File: config.mk
export PLATFORM = ihp-sg13g2
export DESIGN_NAME = inv_subbytes_seq
export DESIGN_NICKNAME = d
export VERILOG_FILES = /design/src/rtl/inv_subbytes_seq.sv
export SDC_FILE = /design/constraint.sdc
export NUM_CORES = 1
export LEC_CHECK = 0
export BUFFER_PORTS_ARGS = -buffer_cell sg13g2_buf_2
export CELL_PAD_IN_SITES_DETAIL_PLACEMENT = 0
export CELL_PAD_IN_SITES_GLOBAL_PLACEMENT = 1
export CORE_UTILIZATION = 45
export DETAILED_ROUTE_END_ITERATION = 10
export GPL_TIMING_DRIVEN = 1
export MAX_ROUTING_LAYER = Metal4
export PLACE_DENSITY = 0.9
export SLEW_MARGIN = 20
export SYNTH_ARGS = -nofsm -noshare
export SYNTH_HDL_FRONTEND = slang
export SYNTH_SLANG_ARGS = --single-unit
File: constraint.sdc
create_clock -name clk -period 12.8 [get_ports clk]
set_input_delay 1.92 -clock clk [delete_from_list [all_inputs] [get_ports clk]]
set_output_delay 1.92 -clock clk [all_outputs]
set_load 0.005 [all_outputs]
File: src/rtl/inv_subbytes_seq.sv
`default_nettype none
// ============================================================================
// Module   : inv_subbytes_seq (with helper module isbox)
// Brief    : Sequential AES InvSubBytes over a 128-bit state. BPC bytes are
//            substituted per clock, so a block takes N = 16/BPC cycles.
//            Handshakes are valid/ready on both input and output sides.
// Revision : 1.0 - initial release
// ============================================================================

// ----------------------------------------------------------------------------
// isbox: AES inverse S-box. Undo the affine transform, then take the
// multiplicative inverse in GF(2^8) as x^254 (which maps 0 to 0 naturally).
// ----------------------------------------------------------------------------
module isbox (
  input  logic [7:0] a_i,
  output logic [7:0] y_o
);

  // GF(2^8) multiply modulo x^8 + x^4 + x^3 + x + 1
  function automatic logic [7:0] gf_mul(input logic [7:0] a, input logic [7:0] b);
    logic [7:0] p;
    logic [7:0] x;
    p = 8'h00;
    x = a;
    for (int i = 0; i < 8; i++) begin
      if (b[i]) p = p ^ x;
      x = {x[6:0], 1'b0} ^ (x[7] ? 8'h1b : 8'h00);
    end
    return p;
  endfunction

  logic [7:0] w_aff;
  logic [7:0] w_p2, w_p3, w_p6, w_p12, w_p15;
  logic [7:0] w_p30, w_p60, w_p120, w_p240, w_p252, w_p254;

  // Inverse affine map followed by an addition chain for x^254
  always_comb begin
    w_aff  = {a_i[6:0], a_i[7]} ^ {a_i[4:0], a_i[7:5]} ^ {a_i[1:0], a_i[7:2]} ^ 8'h05;
    w_p2   = gf_mul(w_aff, w_aff);
    w_p3   = gf_mul(w_p2, w_aff);
    w_p6   = gf_mul(w_p3, w_p3);
    w_p12  = gf_mul(w_p6, w_p6);
    w_p15  = gf_mul(w_p12, w_p3);
    w_p30  = gf_mul(w_p15, w_p15);
    w_p60  = gf_mul(w_p30, w_p30);
    w_p120 = gf_mul(w_p60, w_p60);
    w_p240 = gf_mul(w_p120, w_p120);
    w_p252 = gf_mul(w_p240, w_p12);
    w_p254 = gf_mul(w_p252, w_p2);
  end

  assign y_o = w_p254;

endmodule

// ----------------------------------------------------------------------------
// inv_subbytes_seq: top level
// ----------------------------------------------------------------------------
module inv_subbytes_seq #(
  parameter int BPC = 1
) (
  input  logic         clk,
  input  logic         rst_n,
  input  logic         in_valid,
  output logic         in_ready,
  input  logic [127:0] in_data,
  output logic         out_valid,
  input  logic         out_ready,
  output logic [127:0] out_data,
  output logic         busy
);

  localparam int N  = 16 / BPC;
  localparam int LB = $clog2(BPC);

  typedef enum logic [1:0] {
    S_IDLE = 2'd0,
    S_RUN  = 2'd1,
    S_DONE = 2'd2
  } state_t;

  state_t            state_q, state_d;
  logic [3:0]        cnt_q, cnt_d;
  logic [15:0][7:0]  work_q, work_d;

  logic [BPC-1:0][3:0] w_idx;
  logic [BPC-1:0][7:0] w_sb_in;
  logic [BPC-1:0][7:0] w_sb_out;

  // One S-box per lane; lane k serves byte cnt*BPC + k of the work register.
  // The low LB bits of the shifted counter are zero, so OR-ing k is an add.
  generate
    for (genvar k = 0; k < BPC; k++) begin : g_lane
      assign w_idx[k]   = (cnt_q << LB) | 4'(k);
      assign w_sb_in[k] = work_q[w_idx[k]];
      isbox u_isbox (
        .a_i (w_sb_in[k]),
        .y_o (w_sb_out[k])
      );
    end
  endgenerate

  // State, counter and work register; reset clears everything immediately
  always_ff @(posedge clk or negedge rst_n) begin
    if (!rst_n) begin
      state_q <= S_IDLE;
      cnt_q   <= 4'd0;
      work_q  <= '0;
    end else begin
      state_q <= state_d;
      cnt_q   <= cnt_d;
      work_q  <= work_d;
    end
  end

  // Next-state, datapath update and handshake outputs
  always_comb begin
    state_d   = state_q;
    cnt_d     = cnt_q;
    work_d    = work_q;
    in_ready  = 1'b0;
    out_valid = 1'b0;
    case (state_q)
      S_IDLE: begin
        in_ready = 1'b1;
        if (in_valid) begin
          work_d  = in_data;
          cnt_d   = 4'd0;
          state_d = S_RUN;
        end
      end
      S_RUN: begin
        for (int k = 0; k < BPC; k++) begin
          work_d[w_idx[k]] = w_sb_out[k];
        end
        if (cnt_q == 4'(N - 1)) begin
          cnt_d   = 4'd0;
          state_d = S_DONE;
        end else begin
          cnt_d = cnt_q + 4'd1;
        end
      end
      S_DONE: begin
        out_valid = 1'b1;
        if (out_ready) state_d = S_IDLE;
      end
      default: begin
        state_d = S_IDLE;
      end
    endcase
  end

  assign out_data = work_q;
  assign busy     = (state_q != S_IDLE);

endmodule

`default_nettype wire

File: ihp-sg13g2_excerpts/config.mk
# Excerpt of ihp-sg13g2/config.mk
# The design's config.mk overrides what is set with ?=.
export DONT_USE_CELLS += \
sg13g2_lgcp_1 \
sg13g2_sighold \
sg13g2_slgcp_1 \
sg13g2_dfrbp_2
export IO_PLACER_V ?= Metal2
export IO_PLACER_H ?= Metal3
export CORE_MARGIN ?= 17.5
export PLACE_DENSITY ?= 0.65
export MIN_ROUTING_LAYER    ?= Metal2
export MAX_ROUTING_LAYER    ?= Metal5
File: ihp-sg13g2_excerpts/tech.lef
# Excerpt of ihp-sg13g2/lef/sg13g2_tech.lef
LAYER Metal2
  TYPE ROUTING ;
  DIRECTION VERTICAL ;
  PITCH 0.48 ;
  WIDTH 0.20 ;
END Metal2
LAYER Metal3
  TYPE ROUTING ;
  DIRECTION HORIZONTAL ;
  PITCH 0.42 ;
  WIDTH 0.20 ;
END Metal3
LAYER Metal4
  TYPE ROUTING ;
  DIRECTION VERTICAL ;
  PITCH 0.48 ;
  WIDTH 0.20 ;
END Metal4
LAYER Metal5
  TYPE ROUTING ;
  DIRECTION HORIZONTAL ;
  PITCH 0.42 ;
  WIDTH 0.20 ;
END Metal5
# Excerpt of ihp-sg13g2/lef/sg13g2_stdcell.lef
SITE CoreSite
  CLASS CORE ;
  SIZE 0.48 BY 3.78 ;
END CoreSite
File: ihp-sg13g2_excerpts/setRC.tcl
# Excerpt of ihp-sg13g2/setRC.tcl
# kohm/um and pF/um, for estimates until the routed wires are extracted.
set_layer_rc -layer Metal2 -resistance 2.53519E-03 -capacitance 1.69121E-04
set_layer_rc -layer Metal3 -resistance 1.54329E-03 -capacitance 1.82832E-04
set_layer_rc -layer Metal4 -resistance 6.31424E-04 -capacitance 1.66454E-04
set_layer_rc -layer Metal5 -resistance 6.84051E-04 -capacitance 8.57431E-05
set_wire_rc -signal -resistance 2.07259E-03 -capacitance 1.73072E-04
set_wire_rc -clock -resistance 2.48603E-03 -capacitance 1.44812E-04
File: ihp-sg13g2_excerpts/cells.lib
/* Parts of the Liberty data used for synthesis and timing (excerpt, values as in the source).
   Cells: for some kinds of gate, the type with the most total area after synthesis of the first
   run. It also covers part of the worst setup path after layout of the first run. Delay tables are
   given for some arcs of that path. Where several tables fit an arc's edges, the slowest sets its
   delay; tables that set no delay on this path are left out. Further tables are examples, with
   their first few index points only. Other cells, attributes and tables are omitted. */
/* ihp-sg13g2/lib/sg13g2_stdcell_typ_1p20V_25C.lib */
library (sg13g2_stdcell_typ_1p20V_25C) {
  delay_model : table_lookup;
  capacitive_load_unit (1,pf);
  leakage_power_unit : "1pW";
  time_unit : "1ns";
  voltage_unit : "1V";
  input_threshold_pct_fall : 50;
  input_threshold_pct_rise : 50;
  nom_temperature : 25;
  nom_voltage : 1.2;
  output_threshold_pct_fall : 50;
  output_threshold_pct_rise : 50;
  slew_lower_threshold_pct_fall : 20;
  slew_lower_threshold_pct_rise : 20;
  slew_upper_threshold_pct_fall : 80;
  slew_upper_threshold_pct_rise : 80;
  operating_conditions (sg13g2_stdcell_typ_1p20V_25C) {
    process : 1;
    temperature : 25;
    voltage : 1.2;
  }
  power_lut_template (POWER_7x7ds1) {
    variable_1 : input_transition_time;
    variable_2 : total_output_net_capacitance;
  }
  lu_table_template (TIMING_DELAY_7x7ds1) {
    variable_1 : input_net_transition;
    variable_2 : total_output_net_capacitance;
  }
  power_lut_template (passive_POWER_7x1ds1) {
    variable_1 : input_transition_time;
  }
  cell (sg13g2_dfrbpq_1) {
    area : 48.9888;
    cell_leakage_power : 510.516;
    pin (Q) {
      direction : "output";
      function : "IQ";
    }
    pin (CLK) {
      direction : "input";
      capacitance : 0.00276968;
      internal_power () {
        rise_power (passive_POWER_7x1ds1) {
          index_1 ("0.0186, 0.0966");
          values ( \
            "0.0110468, 0.0106605" \
          );
        }
      }
    }
    pin (D) {
      direction : "input";
      capacitance : 0.00141962;
    }
    pin (RESET_B) {
      direction : "input";
      capacitance : 0.00508666;
    }
    ff (IQ,IQN) {
      clear : "RESET_B'";
      clocked_on : "CLK";
      next_state : "D";
    }
  }
  cell (sg13g2_mux4_1) {
    area : 38.1024;
    pin (X) {
      direction : "output";
      function : "(A0*(!S0*!S1))+(A1*(S0*!S1))+(A2*(!S0*S1))+(A3*(S0*S1))";
      timing () {
        related_pin : "S0";
        timing_sense : negative_unate;
        timing_type : combinational;
        when : "(A2 * !A3 * S1)";
        cell_fall (TIMING_DELAY_7x7ds1) {
          index_1 ("0.0186, 0.0966, 0.174, 0.3294, 0.6408, 1.263, 2.5074");
          index_2 ("0.001, 0.0234, 0.039, 0.0648, 0.108, 0.18, 0.3");
          values ( \
            "0.194835, 0.275779, 0.316005, 0.376246, 0.473544, 0.633285, 0.898353", \
            "0.234428, 0.315231, 0.355565, 0.416041, 0.513167, 0.672991, 0.938279", \
            "0.259685, 0.3404, 0.380296, 0.440952, 0.538142, 0.697789, 0.963171", \
            "0.296848, 0.377372, 0.417106, 0.477745, 0.574825, 0.734406, 0.999884", \
            "0.352369, 0.433161, 0.472763, 0.533236, 0.630368, 0.789764, 1.05485", \
            "0.432988, 0.514317, 0.554269, 0.61458, 0.711835, 0.871289, 1.13639", \
            "0.545097, 0.628162, 0.66899, 0.729649, 0.827378, 0.987331, 1.25271" \
          );
        }
      }
    }
    pin (A0) {
      direction : "input";
      capacitance : 0.0027824;
    }
    pin (A1) {
      direction : "input";
      capacitance : 0.00275974;
    }
    pin (A2) {
      direction : "input";
      capacitance : 0.00278105;
    }
    pin (A3) {
      direction : "input";
      capacitance : 0.00284281;
    }
    pin (S0) {
      direction : "input";
      capacitance : 0.00824878;
    }
    pin (S1) {
      direction : "input";
      capacitance : 0.00501805;
    }
  }
  cell (sg13g2_nand2_1) {
    area : 7.2576;
    cell_leakage_power : 81.2456;
    pin (Y) {
      direction : "output";
      function : "!(A*B)";
    }
    pin (A) {
      direction : "input";
      capacitance : 0.00288593;
    }
    pin (B) {
      direction : "input";
      capacitance : 0.00297812;
    }
  }
  cell (sg13g2_nor2_1) {
    area : 7.2576;
    cell_leakage_power : 82.9235;
    pin (Y) {
      direction : "output";
      function : "!(A+B)";
    }
    pin (A) {
      direction : "input";
      capacitance : 0.00304068;
    }
    pin (B) {
      direction : "input";
      capacitance : 0.00291906;
    }
  }
  cell (sg13g2_or3_1) {
    area : 12.7008;
    pin (X) {
      direction : "output";
      function : "(A+B+C)";
      timing () {
        related_pin : "C";
        timing_sense : positive_unate;
        timing_type : combinational;
        cell_rise (TIMING_DELAY_7x7ds1) {
          index_1 ("0.0186, 0.0966, 0.174, 0.3294, 0.6408, 1.263, 2.5074");
          index_2 ("0.001, 0.0234, 0.039, 0.0648, 0.108, 0.18, 0.3");
          values ( \
            "0.0563994, 0.122522, 0.165827, 0.23746, 0.356866, 0.555543, 0.886858", \
            "0.0926472, 0.159668, 0.203109, 0.274635, 0.393988, 0.593737, 0.924488", \
            "0.11542, 0.183625, 0.2273, 0.298759, 0.418055, 0.617061, 0.948263", \
            "0.147481, 0.219189, 0.262248, 0.333426, 0.452762, 0.651883, 0.982768", \
            "0.191863, 0.271665, 0.314704, 0.385793, 0.504485, 0.702911, 1.03452", \
            "0.24877, 0.34367, 0.387653, 0.458886, 0.576995, 0.775897, 1.10679", \
            "0.318569, 0.438842, 0.487525, 0.560107, 0.680719, 0.877619, 1.20917" \
          );
        }
      }
    }
    pin (A) {
      direction : "input";
      capacitance : 0.00259423;
    }
    pin (B) {
      direction : "input";
      capacitance : 0.00252763;
    }
    pin (C) {
      direction : "input";
      capacitance : 0.00240308;
    }
  }
  cell (sg13g2_xnor2_1) {
    area : 14.5152;
    cell_leakage_power : 194.767;
    pin (Y) {
      direction : "output";
      function : "!(A^B)";
      internal_power () {
        related_pin : "B";
        rise_power (POWER_7x7ds1) {
          index_1 ("0.0186, 0.0966");
          index_2 ("0.001, 0.0234");
          values ( \
            "0.00795466, 0.0079216", \
            "0.00761747, 0.00777512" \
          );
        }
      }
    }
    pin (A) {
      direction : "input";
      capacitance : 0.00562179;
    }
    pin (B) {
      direction : "input";
      capacitance : 0.00508831;
    }
  }
}
Use of the excerpt's cells after synthesis of the first run
{ "synth_cell_usage": {"columns": ["cell", "n", "area_um2"], "rows": [
  ["dfrbpq_1", 134, 6564.5],
  ["xnor2_1", 386, 5602.9],
  ["nor2_1", 383, 2779.7],
  ["nand2_1", 343, 2489.4],
  ["mux4_1", 35, 1333.6],
  ["or3_1", 18, 228.6],
  ["types not in the excerpt (36)", 1608, 17412.3],
  ["all cells", 2907, 36410.9]
]} }

Cell delays on the worst setup path of the routed design of the first run
With extracted wires. A load is pins plus wire; the timer also models wire resistance, so a delay can differ from the table's value at that load.
{ "layout_path_start": {"path_type": "reg-to-reg", "launch_clk_at_ns": 0.2875} }
{ "layout_path_arcs": {"columns": ["cell", "arc", "edge_in_out", "input_wire_delay_ns", "input_transition_ns", "load_pF", "arc_delay_ns", "t_out_ns"], "rows": [
  ["dfrbpq_1", "CLK -> Q", "rise -> rise", 0.0000, 0.0196, 0.0476, 0.2891, 0.5766],
  ["buf_8", "A -> X", "rise -> rise", 0.0004, 0.1974, 0.0550, 0.1453, 0.7223],
  ["buf_2", "A -> X", "rise -> rise", 0.0021, 0.0462, 0.0946, 0.2060, 0.9303],
  ["buf_1", "A -> X", "rise -> rise", 0.0012, 0.1978, 0.0220, 0.1711, 1.1026],
  ["mux4_1", "S0 -> X", "rise -> fall", 0.0006, 0.0986, 0.0162, 0.2896, 1.3928],
  ["nand2_1", "B -> Y", "fall -> rise", 0.0005, 0.0799, 0.0087, 0.0733, 1.4665],
  ["and4_1", "A -> X", "rise -> rise", 0.0001, 0.0656, 0.0565, 0.3090, 1.7756],
  ["xnor2_1", "B -> Y", "rise -> rise", 0.0011, 0.2406, 0.0391, 0.3715, 2.1482],
  ["xnor2_1", "A -> Y", "rise -> rise", 0.0005, 0.3547, 0.0440, 0.4290, 2.5778],
  ["buf_1", "A -> X", "rise -> rise", 0.0008, 0.3985, 0.0320, 0.2366, 2.8152],
  ["or3_1", "C -> X", "rise -> rise", 0.0005, 0.1380, 0.0082, 0.1267, 2.9424],
  ["o21ai_1", "B1 -> Y", "rise -> fall", 0.0001, 0.0468, 0.0035, 0.0495, 2.9920],
  ["[... 48 more ...]", null, null, null, null, null, null, null],
  ["nand3_1", "C -> Y", "rise -> fall", 0.0003, 0.0858, 0.0032, 0.0932, 11.0075],
  ["buf_2", "A -> X", "fall -> fall", 0.0000, 0.0834, 0.0215, 0.1189, 11.1265],
  ["buf_1", "A -> X", "fall -> fall", 0.0002, 0.0460, 0.0130, 0.0941, 11.2208],
  ["a21oi_1", "A1 -> Y", "fall -> rise", 0.0002, 0.0493, 0.0070, 0.0930, 11.3140],
  ["xnor2_1", "B -> Y", "rise -> rise", 0.0001, 0.0985, 0.0089, 0.1255, 11.4396],
  ["xnor2_1", "B -> Y", "rise -> rise", 0.0001, 0.1083, 0.0083, 0.1258, 11.5655],
  ["xnor2_1", "A -> Y", "rise -> rise", 0.0001, 0.1054, 0.0118, 0.1504, 11.7160],
  ["xnor2_1", "B -> Y", "rise -> rise", 0.0002, 0.1284, 0.0057, 0.1234, 11.8396],
  ["xor2_1", "B -> X", "rise -> rise", 0.0000, 0.0906, 0.0052, 0.1285, 11.9681],
  ["buf_2", "A -> X", "rise -> rise", 0.0000, 0.0749, 0.0321, 0.1309, 12.0990],
  ["buf_1", "A -> X", "rise -> rise", 0.0009, 0.0755, 0.0223, 0.1368, 12.2368],
  ["a221oi_1", "A1 -> Y", "rise -> fall", 0.0000, 0.0983, 0.0033, 0.0991, 12.3359]
]} }
{ "layout_path_end": {"t_arrival_ns": 12.3360, "t_required_ns": 12.9310, "setup_slack_ns": 0.5951} }

==> results of run 1 <==
[layer usage]
metal / vias to the layer above / track usage (%) / share of wire [%]
Metal5: - / - / 0
Metal4: 0 / 1.85 / 10
Metal3: 1656 / 23.6 / 47
Metal2: 11228 / 31.9 / 42
Metal1: 10809 / - / -
[flip-flops by register name, summed over array words and instances, names as in the netlist]
register and count:
out_data 128, state_q 2, cnt_q 4
[cell usage in the layout (no fill, tap or decap), types with 88 or more instances in the layout]
master    synthesis  final
o21ai_1         192    192
nand2_1         343    341
a21oi_1         143    143
nor2_1          383    383
buf_1           185    402
buf_2           112    298
nor3_1           88     88
dfrbpq_1        134    134
a221oi_1        158    158
xnor2_1         386    386
[worst register-to-register path: cells and delay by family (launching register included)]
kind            cells  stage delay (ns)
compound gates     24             3.54
xor+xnor           13             2.57
buf+inv            19             3.20
flops               1             0.29
mux                 4             0.86
simple gates       11             1.60
[worst paths after layout]
path                       cells after the start  slack (ns)                  endpoint
hold reg to reg                                2        0.32   out_data[3]$_DFFE_PN0P_
setup / recovery                              71        0.60  out_data[44]$_DFFE_PN0P_
max in group asynchronous                      5        9.96  out_data[48]$_DFFE_PN0P_
setup reg to reg                              71        0.60  out_data[44]$_DFFE_PN0P_
min in group asynchronous                      2        2.06  out_data[12]$_DFFE_PN0P_
hold / removal                                 2        0.32   out_data[3]$_DFFE_PN0P_
[per-stage QoR]
step	setup TNS, ns	util, %	hold slack [ns]	cell area (sq um)	worst slack, ns
4_1_cts	0	50.0	0.316	39700	0.0118
5_1_grt	-5.24	51.0	0.338	40500	-0.157
2_1_floorplan	0	-	0.294	36400	3.65
6_report	0	51.0	0.322	40500	0.595
3_5_place_dp	-3.75	46.9	0.312	37300	-0.157
3_3_place_gp	0	46.9	0.313	37300	0.310
[area by class of cell]
type | instances | area (sq um)
Timing Repair Buffer | 707 | 5780
Clock buffer | 49 | 2220
Sequential cell | 134 | 6560
Fill cell | 4644 | 39000
Multi-Input combinational cell | 2339 | 25600
Clock inverter | 6 | 32.7
Inverter | 53 | 303
[kinds of logic after synthesis]
logic type | Yosys count | share of synthesized area (%)
simple gates | 1177 | 26.9
mux | 94 | 6.61
flops | 134 | 18.0
compound gates | 602 | 18.2
buf+inv | 434 | 11.7
xor+xnor | 466 | 18.6
[timing repair]
item,4_1_cts,5_1_grt
endpoints found under the hold margin,0,0
setup buffers,19,96
resized for setup,0,14
endpoints found under the setup margin,99,128
pin swaps,6,40
==> run summary, run 1 <==
worst r2r src: cnt_q[1]$_DFFE_PN0P_
die area: 102000 sq um
Clock Tree Root: buf_16
DR vias: 23693
register area share after synthesis: 18.0%
Crit path required time: 12.93 ns
DR WL Metal3: 54.3 mm
synth top area cells: dfrbpq_1 (18%), xnor2_1 (15%), nor2_1 (7.6%)
final global-route overflow total: 0
Synth area leader: dfrbpq_1
Post-Syn Area: 36400 sq um
max_cap viols: 0
drt first pass iters: 7
initial DRC count: 2274
Gate Count Post-Synth: 2907
CP most frequent cell: buf_1
period utilisation layout: 95.4%
crit path kind: reg2reg
Post-Layout Cell Count: 3288
syn_nets: 3039
#FFs+latches synth: 134
share of layout cells above drive strength 1: 12.0%
Core Region: 79500 sq um
vias in the first global route: 22849
Buf+Inv Stages, Crit Path: 19
Wirelength per Cell: 34.9 um
chip width: 319 um
RD Place Congestion: 0.826
Netlist cell types: 42
Sink Count: 134
# diodes: 0
Global Route Usage Sum: 19.5%
Max FO, Critical Path: 8
Mapped Avg Cell Area: 12.5 sq um
clk_skew: 0.00853 ns
DIE HEIGHT: 319 um
share of the synthesized area in the top cell type: 18.0%
Post-DP HPWL: 91.1 mm
failing checks: max-fanout violations
initial antenna violation count: 0
# nets final: 3416
drt total wl: 115 mm
Skew-Pair Late Insertion Delay: 0.29 ns
Crit-path slowest cell: xnor2_1
Ys Warns: 1
largest net degree at the start of global routing: 17
CP Launch Point: cnt_q[1]$_DFFE_PN0P_
slowest cell delay on critical path: 0.43 ns
Starting Density: 45.8%
CTS Hold Bufs: 0
std cell rows: 74
most frequent cell after synthesis: xnor2_1
max-fanout violation count: 1
final slew viol count: 0
via-per-instance ratio: 7.21
tapcell count: 0
top_reg_cell synth: dfrbpq_1
# port buffers: 262
Worst setup EP type: register
H-Tree Depth: 5
setup violators final: 0
DP Cell Count: 3118
HP Start: out_data[3]$_DFFE_PN0P_
Final Critical Period: 12.20 ns
worst min path class: reg2reg
Fmax achieved: 81.9 MHz
status: finished, violations left
antenna-violating nets left: 0
CTS max path bufs: 3
Clock transition at path regs: 0.02 ns
CTS tree: done
Worst-Margin Slew: 0.755 ns
Num CTS Buffers: 49
Residual DRC: 0
Metal2 Wirelength: 48.6 mm
P&R area growth vs syn: 11.3%
Post-synth top cells: xnor2_1 (386), nor2_1 (383), nand2_1 (343)
final hold violation count: 0
crit path launch type: register
Critical Path AT: 12.34 ns
Slew HR: 69.9%
first-pass GRT wire length: 169 mm
wire length on Metal4: 12.0 mm
CP delay by family, top: compound AO/OA/AOI/OAI gates
Ports: 263
Power of run 1 is left out: the tool's default activity adds up to more than one toggle a clock period on the data nets, which glitch-free logic cannot reach.
==> inputs of run 2 (changes only) <==
CAP_MARGIN = 40   (was unset)
CORE_MARGIN = 20   (was unset)
CORE_UTILIZATION = 43   (was 45)
clock period = 10.5 ns   (was 12.8 ns; I/O delays follow)
==> run 2 against run 1 <==
  * The run ends with max-fanout violations, negative setup slack unresolved
  * Clock skew rose by 0.0054 ns
  * Non-clock buffer count rose by 292
  * Cell count up 8.9%
  * Setup slack worse by 0.68 ns
  * Via count increased by 4.3%
  * Critical endpoint is now out_data[9]$_DFFE_PN0P_
  * Largest cell class unchanged
==> run summary, run 2 (synthesized netlist as in run 1, its figures left out) <==
status: finished, violations left
failing checks: max-fanout violations, negative setup slack
std cell rows: 76
slowest cell delay on critical path: 0.32 ns
Core Region: 83400 sq um
CTS Hold Bufs: 0
Clock transition at path regs: 0.02 ns
Global Route Usage Sum: 17.5%
final core occ: 52.9%
Worst-Margin Slew: 0.681 ns
logic depth of the worst register-to-register path: 69
setup violators final: 64
worst min path class: reg2reg
most common cell after layout, fill and taps aside: buf_1
H-Tree Depth: 5
flop2flop setup slack: -0.09 ns
chip width: 331 um
hold path endpoint: out_data[18]$_DFFE_PN0P_
die area: 110000 sq um
Skew-Pair Late Insertion Delay: 0.29 ns
Clock Tree Root: buf_16
drt total wl: 115 mm
crit path kind: reg2reg
tapcell count: 0
vias in the first global route: 22436
HP Start: out_data[18]$_DFFE_PN0P_
Ports: 263
Hold Crit Depth: 2
worst hold slack: 0.326 ns
Residual DRC: 0
period utilisation layout: 101%
Max FO, Critical Path: 7
clk_skew: 0.0139 ns
Worst setup EP type: register
# diodes: 0
final global-route overflow total: 0
initial DRC count: 2262
r2r endpoint: out_data[9]$_DFFE_PN0P_
DR vias: 24709
DP Cell Count: 3283
CP delay by family, top: compound AO/OA/AOI/OAI gates
max reg flops: 128
largest net degree at the start of global routing: 17
worst setup margin: -0.0866 ns
Buf+Inv Stages, Crit Path: 14
DIE HEIGHT: 331 um
share of layout cells above drive strength 1: 16.8%
most frequent cells in the layout: buf_1 (534), buf_2 (398), xnor2_1 (386)
initial antenna violation count: 0
Post-DP HPWL: 88.6 mm
Final Critical Period: 10.59 ns
Post-Layout Cell Count: 3580
worst r2r src: cnt_q[1]$_DFFE_PN0P_
drt first pass iters: 5
Num CTS Buffers: 49
setup tns final: -2.21 ns
crit path launch type: register
# port buffers: 262
first-pass GRT wire length: 162 mm
# nets final: 3708
CTS tree: done
P&R area growth vs syn: 21.2%
max-fanout violation count: 1
RD Place Congestion: 0.796
antenna-violating nets left: 0
Sink Count: 134
Fmax achieved: 94.5 MHz
Critical Path AT: 10.70 ns
CTS max path bufs: 3
Crit-path slowest cell: mux4_1
Slew HR: 72.8%
Wirelength per Cell: 32.3 um
max_cap viols: 0
final hold violation count: 0
Starting Density: 43.6%
via-per-instance ratio: 6.90
final slew viol count: 0
unrepaired setup endpoints after global routing: true
Crit path required time: 10.61 ns
CP most frequent cell: xnor2_1
## run 2: cell count changes in the layout (fill, tap and decap cells not counted), sizes merged
cell  change
buf     +292
## run 2: final cells by class
type,instances,area (sq um)
multi-input cells,2339,25800
clock inverters,6,32.7
clock buffers,49,2220
fillers,4787,39300
inverters,53,303
repair buffers,999,9180
flip-flops and latches,134,6570
## run 2: worst max path at each step
| stage | start | end | slack [ns] | cells past startpoint |
|---|---|---|---|---|
| 2_1_floorplan | cnt_q[1]$_DFFE_PN0P_ | out_data[123]$_DFFE_PN0P_ | 1.35 | 78 |
| 3_3_place_gp | cnt_q[0]$_DFFE_PN0P_ | out_data[51]$_DFFE_PN0P_ | -0.42 | 67 |
| 3_5_place_dp | cnt_q[0]$_DFFE_PN0P_ | out_data[14]$_DFFE_PN0P_ | -0.55 | 66 |
| 4_1_cts | cnt_q[0]$_DFFE_PN0P_ | out_data[21]$_DFFE_PN0P_ | 0.01 | 68 |
| 5_1_grt | cnt_q[1]$_DFFE_PN0P_ | out_data[79]$_DFFE_PN0P_ | -0.64 | 70 |
| 6_report | cnt_q[1]$_DFFE_PN0P_ | out_data[9]$_DFFE_PN0P_ | -0.09 | 69 |
## run 2: worst register-to-register path, delay by kind of cell, from the launching register on
kind,cells,stage delay [ns]
AO/OA/AOI/OAI,21,3.46
XOR/XNOR,18,2.48
buffers and inverters,14,1.76
flip-flops,1,0.24
multiplexers,3,0.56
AND/OR/NAND/NOR,13,1.90
## run 2: per-layer routing
metal | part of all wire, % | routed length, um | global-route usage [%]
Metal3 | 44 | 50700 | 20.4
Metal5 | 0 | 0 | -
Metal2 | 46 | 52600 | 30.2
Metal4 | 11 | 12200 | 1.25
## run 2: through the flow
stage	area (sq um)	setup WS (ns)
6_report	44100	-0.0866
5_1_grt	44100	-0.642
4_1_cts	41400	0.0121
3_5_place_dp	38700	-0.546
3_3_place_gp	38700	-0.418
2_1_floorplan	36400	1.35
## run 2: what timing repair did
item,in CTS,in global routing
resized for setup,15,209
setup endpoints to repair,128,128
setup buffers,45,201
pin swaps,27,169
Power of run 2 is left out for the same reason.
==> inputs of run 3 (changes only) <==
PLACE_DENSITY = 0.89   (was 0.9)
SYNTH_HIERARCHICAL = 1   (was unset)
==> run 3 against run 2 <==
  * The flow still finishes with violations (max-fanout violations, negative setup slack)
  * Via count grew 7.2%
  * Flip-flop and latch count is the same
  * First-iteration DRC count grew 5.0%
  * Clock skew shrank 0.0038 ns
  * Global-route usage grew 1.1 points
  * Critical path type unchanged
==> run summary, run 3 <==
chip width: 335 um
status: finished, violations left
Post-DP HPWL: 94.6 mm
register area share after synthesis: 17.5%
most common cell after layout, fill and taps aside: buf_1
Final Critical Period: 11.02 ns
top_reg_cell synth: dfrbpq_1
drt first pass iters: 5
period utilisation layout: 105%
share of layout cells above drive strength 1: 17.5%
CP most frequent cell: xnor2_1
final hold violation count: 0
Core Region: 85800 sq um
drt total wl: 121 mm
Crit-path slowest cell: mux4_1
# diodes: 0
Wirelength per Cell: 30.2 um
Residual DRC: 0
Clock transition at path regs: 0.02 ns
Worst setup EP type: register
syn_nets: 3053
Skew-Pair Late Insertion Delay: 0.29 ns
max-fanout violation count: 1
Crit path required time: 10.67 ns
wire length on Metal4: 14.7 mm
Fmax achieved: 90.7 MHz
setup violators final: 128
# nets final: 4143
worst hold slack: 0.304 ns
vias in the first global route: 24794
Critical Path AT: 11.19 ns
DR vias: 26483
failing checks: max-fanout violations, negative setup slack
most frequent cell after synthesis: xnor2_1
Slew HR: 71.9%
die area: 112000 sq um
worst setup margin: -0.522 ns
Global Route Usage Sum: 18.6%
CTS max path bufs: 3
Worst-Margin Slew: 0.703 ns
Ports: 263
Ys Warns: 4
Multi-input gate area: 26000 sq um
unrepaired setup endpoints after global routing: true
Post-Syn Area: 37500 sq um
first-pass GRT wire length: 178 mm
dpl cell area: 43200 sq um
share of the synthesized area in the top cell type: 17.5%
RD Place Congestion: 0.751
largest net degree at the start of global routing: 17
initial antenna violation count: 0
clk_skew: 0.0101 ns
max reg flops: 128
crit path kind: reg2reg
Sink Count: 134
Gate Count Post-Synth: 2921
final slew viol count: 0
P&R area growth vs syn: 27.9%
H-Tree Depth: 5
Netlist cell types: 42
worst min path class: reg2reg
synth top area cells: dfrbpq_1 (18%), xnor2_1 (15%), o21ai_1 (6.0%)
tapcell count: 0
CTS Hold Bufs: 0
# port buffers: 262
setup tns final: -54.83 ns
Metal2 Wirelength: 56.0 mm
via-per-instance ratio: 6.60
FF/Latch Area: 6570 sq um
max_cap viols: 0
#FFs+latches synth: 134
Synth area leader: dfrbpq_1
Mapped Avg Cell Area: 12.8 sq um
Starting Density: 43.7%
Filler Cell Count: 4800
crit path launch type: register
initial DRC count: 2374
Post-synth top cells: xnor2_1 (377), nand2_1 (306), o21ai_1 (246)
slowest cell delay on critical path: 0.26 ns
final global-route overflow total: 0
Clock Tree Root: buf_16
std cell rows: 77
most frequent cells in the layout: buf_1 (886), buf_2 (413), xnor2_1 (377)
Max FO, Critical Path: 7
fin area: 47900 sq um
DR WL Metal3: 50.5 mm
CTS tree: done
antenna-violating nets left: 0
DIE HEIGHT: 335 um
Num CTS Buffers: 49
## run 3: cell types whose count changed in the layout (fill, tap and decap cells not counted), moves of 40 or more
| cell | change |
|---|---|
| buf_1 | +352 |
| nor2_1 | -155 |
| a22oi_1 | +122 |
| a221oi_1 | -112 |
| nand3_1 | +81 |
| o21ai_1 | +54 |
| nand2_1 | -40 |
## run 3: worst max-delay path, delay by kind of cell, from the launching register on
| family | cells | cell delay (ns) |
|---|---|---|
| xor+xnor | 22 | 2.92 |
| compound gates | 21 | 2.74 |
| buf+inv | 28 | 2.79 |
| mux | 3 | 0.60 |
| flops | 1 | 0.20 |
| simple gates | 14 | 1.62 |
## run 3: cell type report
| cell class | instances | area share (%) |
|---|---|---|
| multi-input combinational | 2327 | 54.4 |
| timing repair buffer | 1398 | 25.9 |
| sequential | 134 | 13.7 |
| clock buffer | 49 | 4.64 |
| inverter | 101 | 1.29 |
| clock inverter | 6 | 0.0682 |
## run 3: cell families (layout without fill, tap and decap cells)
logic type	Yosys count	count (layout)	synth area share (%)
and+or+nand+nor	1090	1090	25.4
AOI/OAI and AO/OA	677	677	18.6
buffers and inverters	460	1554	13.9
xor gates and xnor gates	459	459	17.8
DFF	134	134	17.5
muxes	101	101	6.71
## run 3: what timing repair did
action	in CTS	in global routing
gates resized for setup	101	92
setup buffers	122	81
setup endpoints to repair	128	128
pin swaps	147	127
endpoints found under the hold margin	0	0
## run 3: worst paths after layout
path                                                from                   endpoint  depth (start not counted)  slack, ns
worst max-delay path                cnt_q[1]$_DFFE_PN0P_   out_data[92]$_DFFE_PN0P_                         88      -0.52
worst min-delay path            out_data[16]$_DFFE_PN0P_   out_data[16]$_DFFE_PN0P_                          2       0.30
worst max register to register      cnt_q[1]$_DFFE_PN0P_   out_data[92]$_DFFE_PN0P_                         88      -0.52
worst min register to register  out_data[16]$_DFFE_PN0P_   out_data[16]$_DFFE_PN0P_                          2       0.30
max in group asynchronous                          rst_n  out_data[122]$_DFFE_PN0P_                          5       7.81
min in group asynchronous                          rst_n   out_data[74]$_DFFE_PN0P_                          1       1.49
## run 3: per-stage QoR
step / instances / setup WS, ns / util (%)
finish: 4015 / -0.522 / 55.9
detailed placement: 3765 / -0.540 / 50.4
global placement: 3765 / -0.343 / 50.4
CTS: 3938 / -0.0534 / 54.7
floorplan: 2921 / 0.142 / -
global route: 4015 / -1.18 / 55.9
## run 3: metal layers
metal / share of wire (%) / global-route usage [%]
Metal2: 46 / 33.1
Metal3: 42 / 20.2
Metal4: 12 / 2.18
Metal5: 0 / -
Power of run 3 is left out for the same reason.
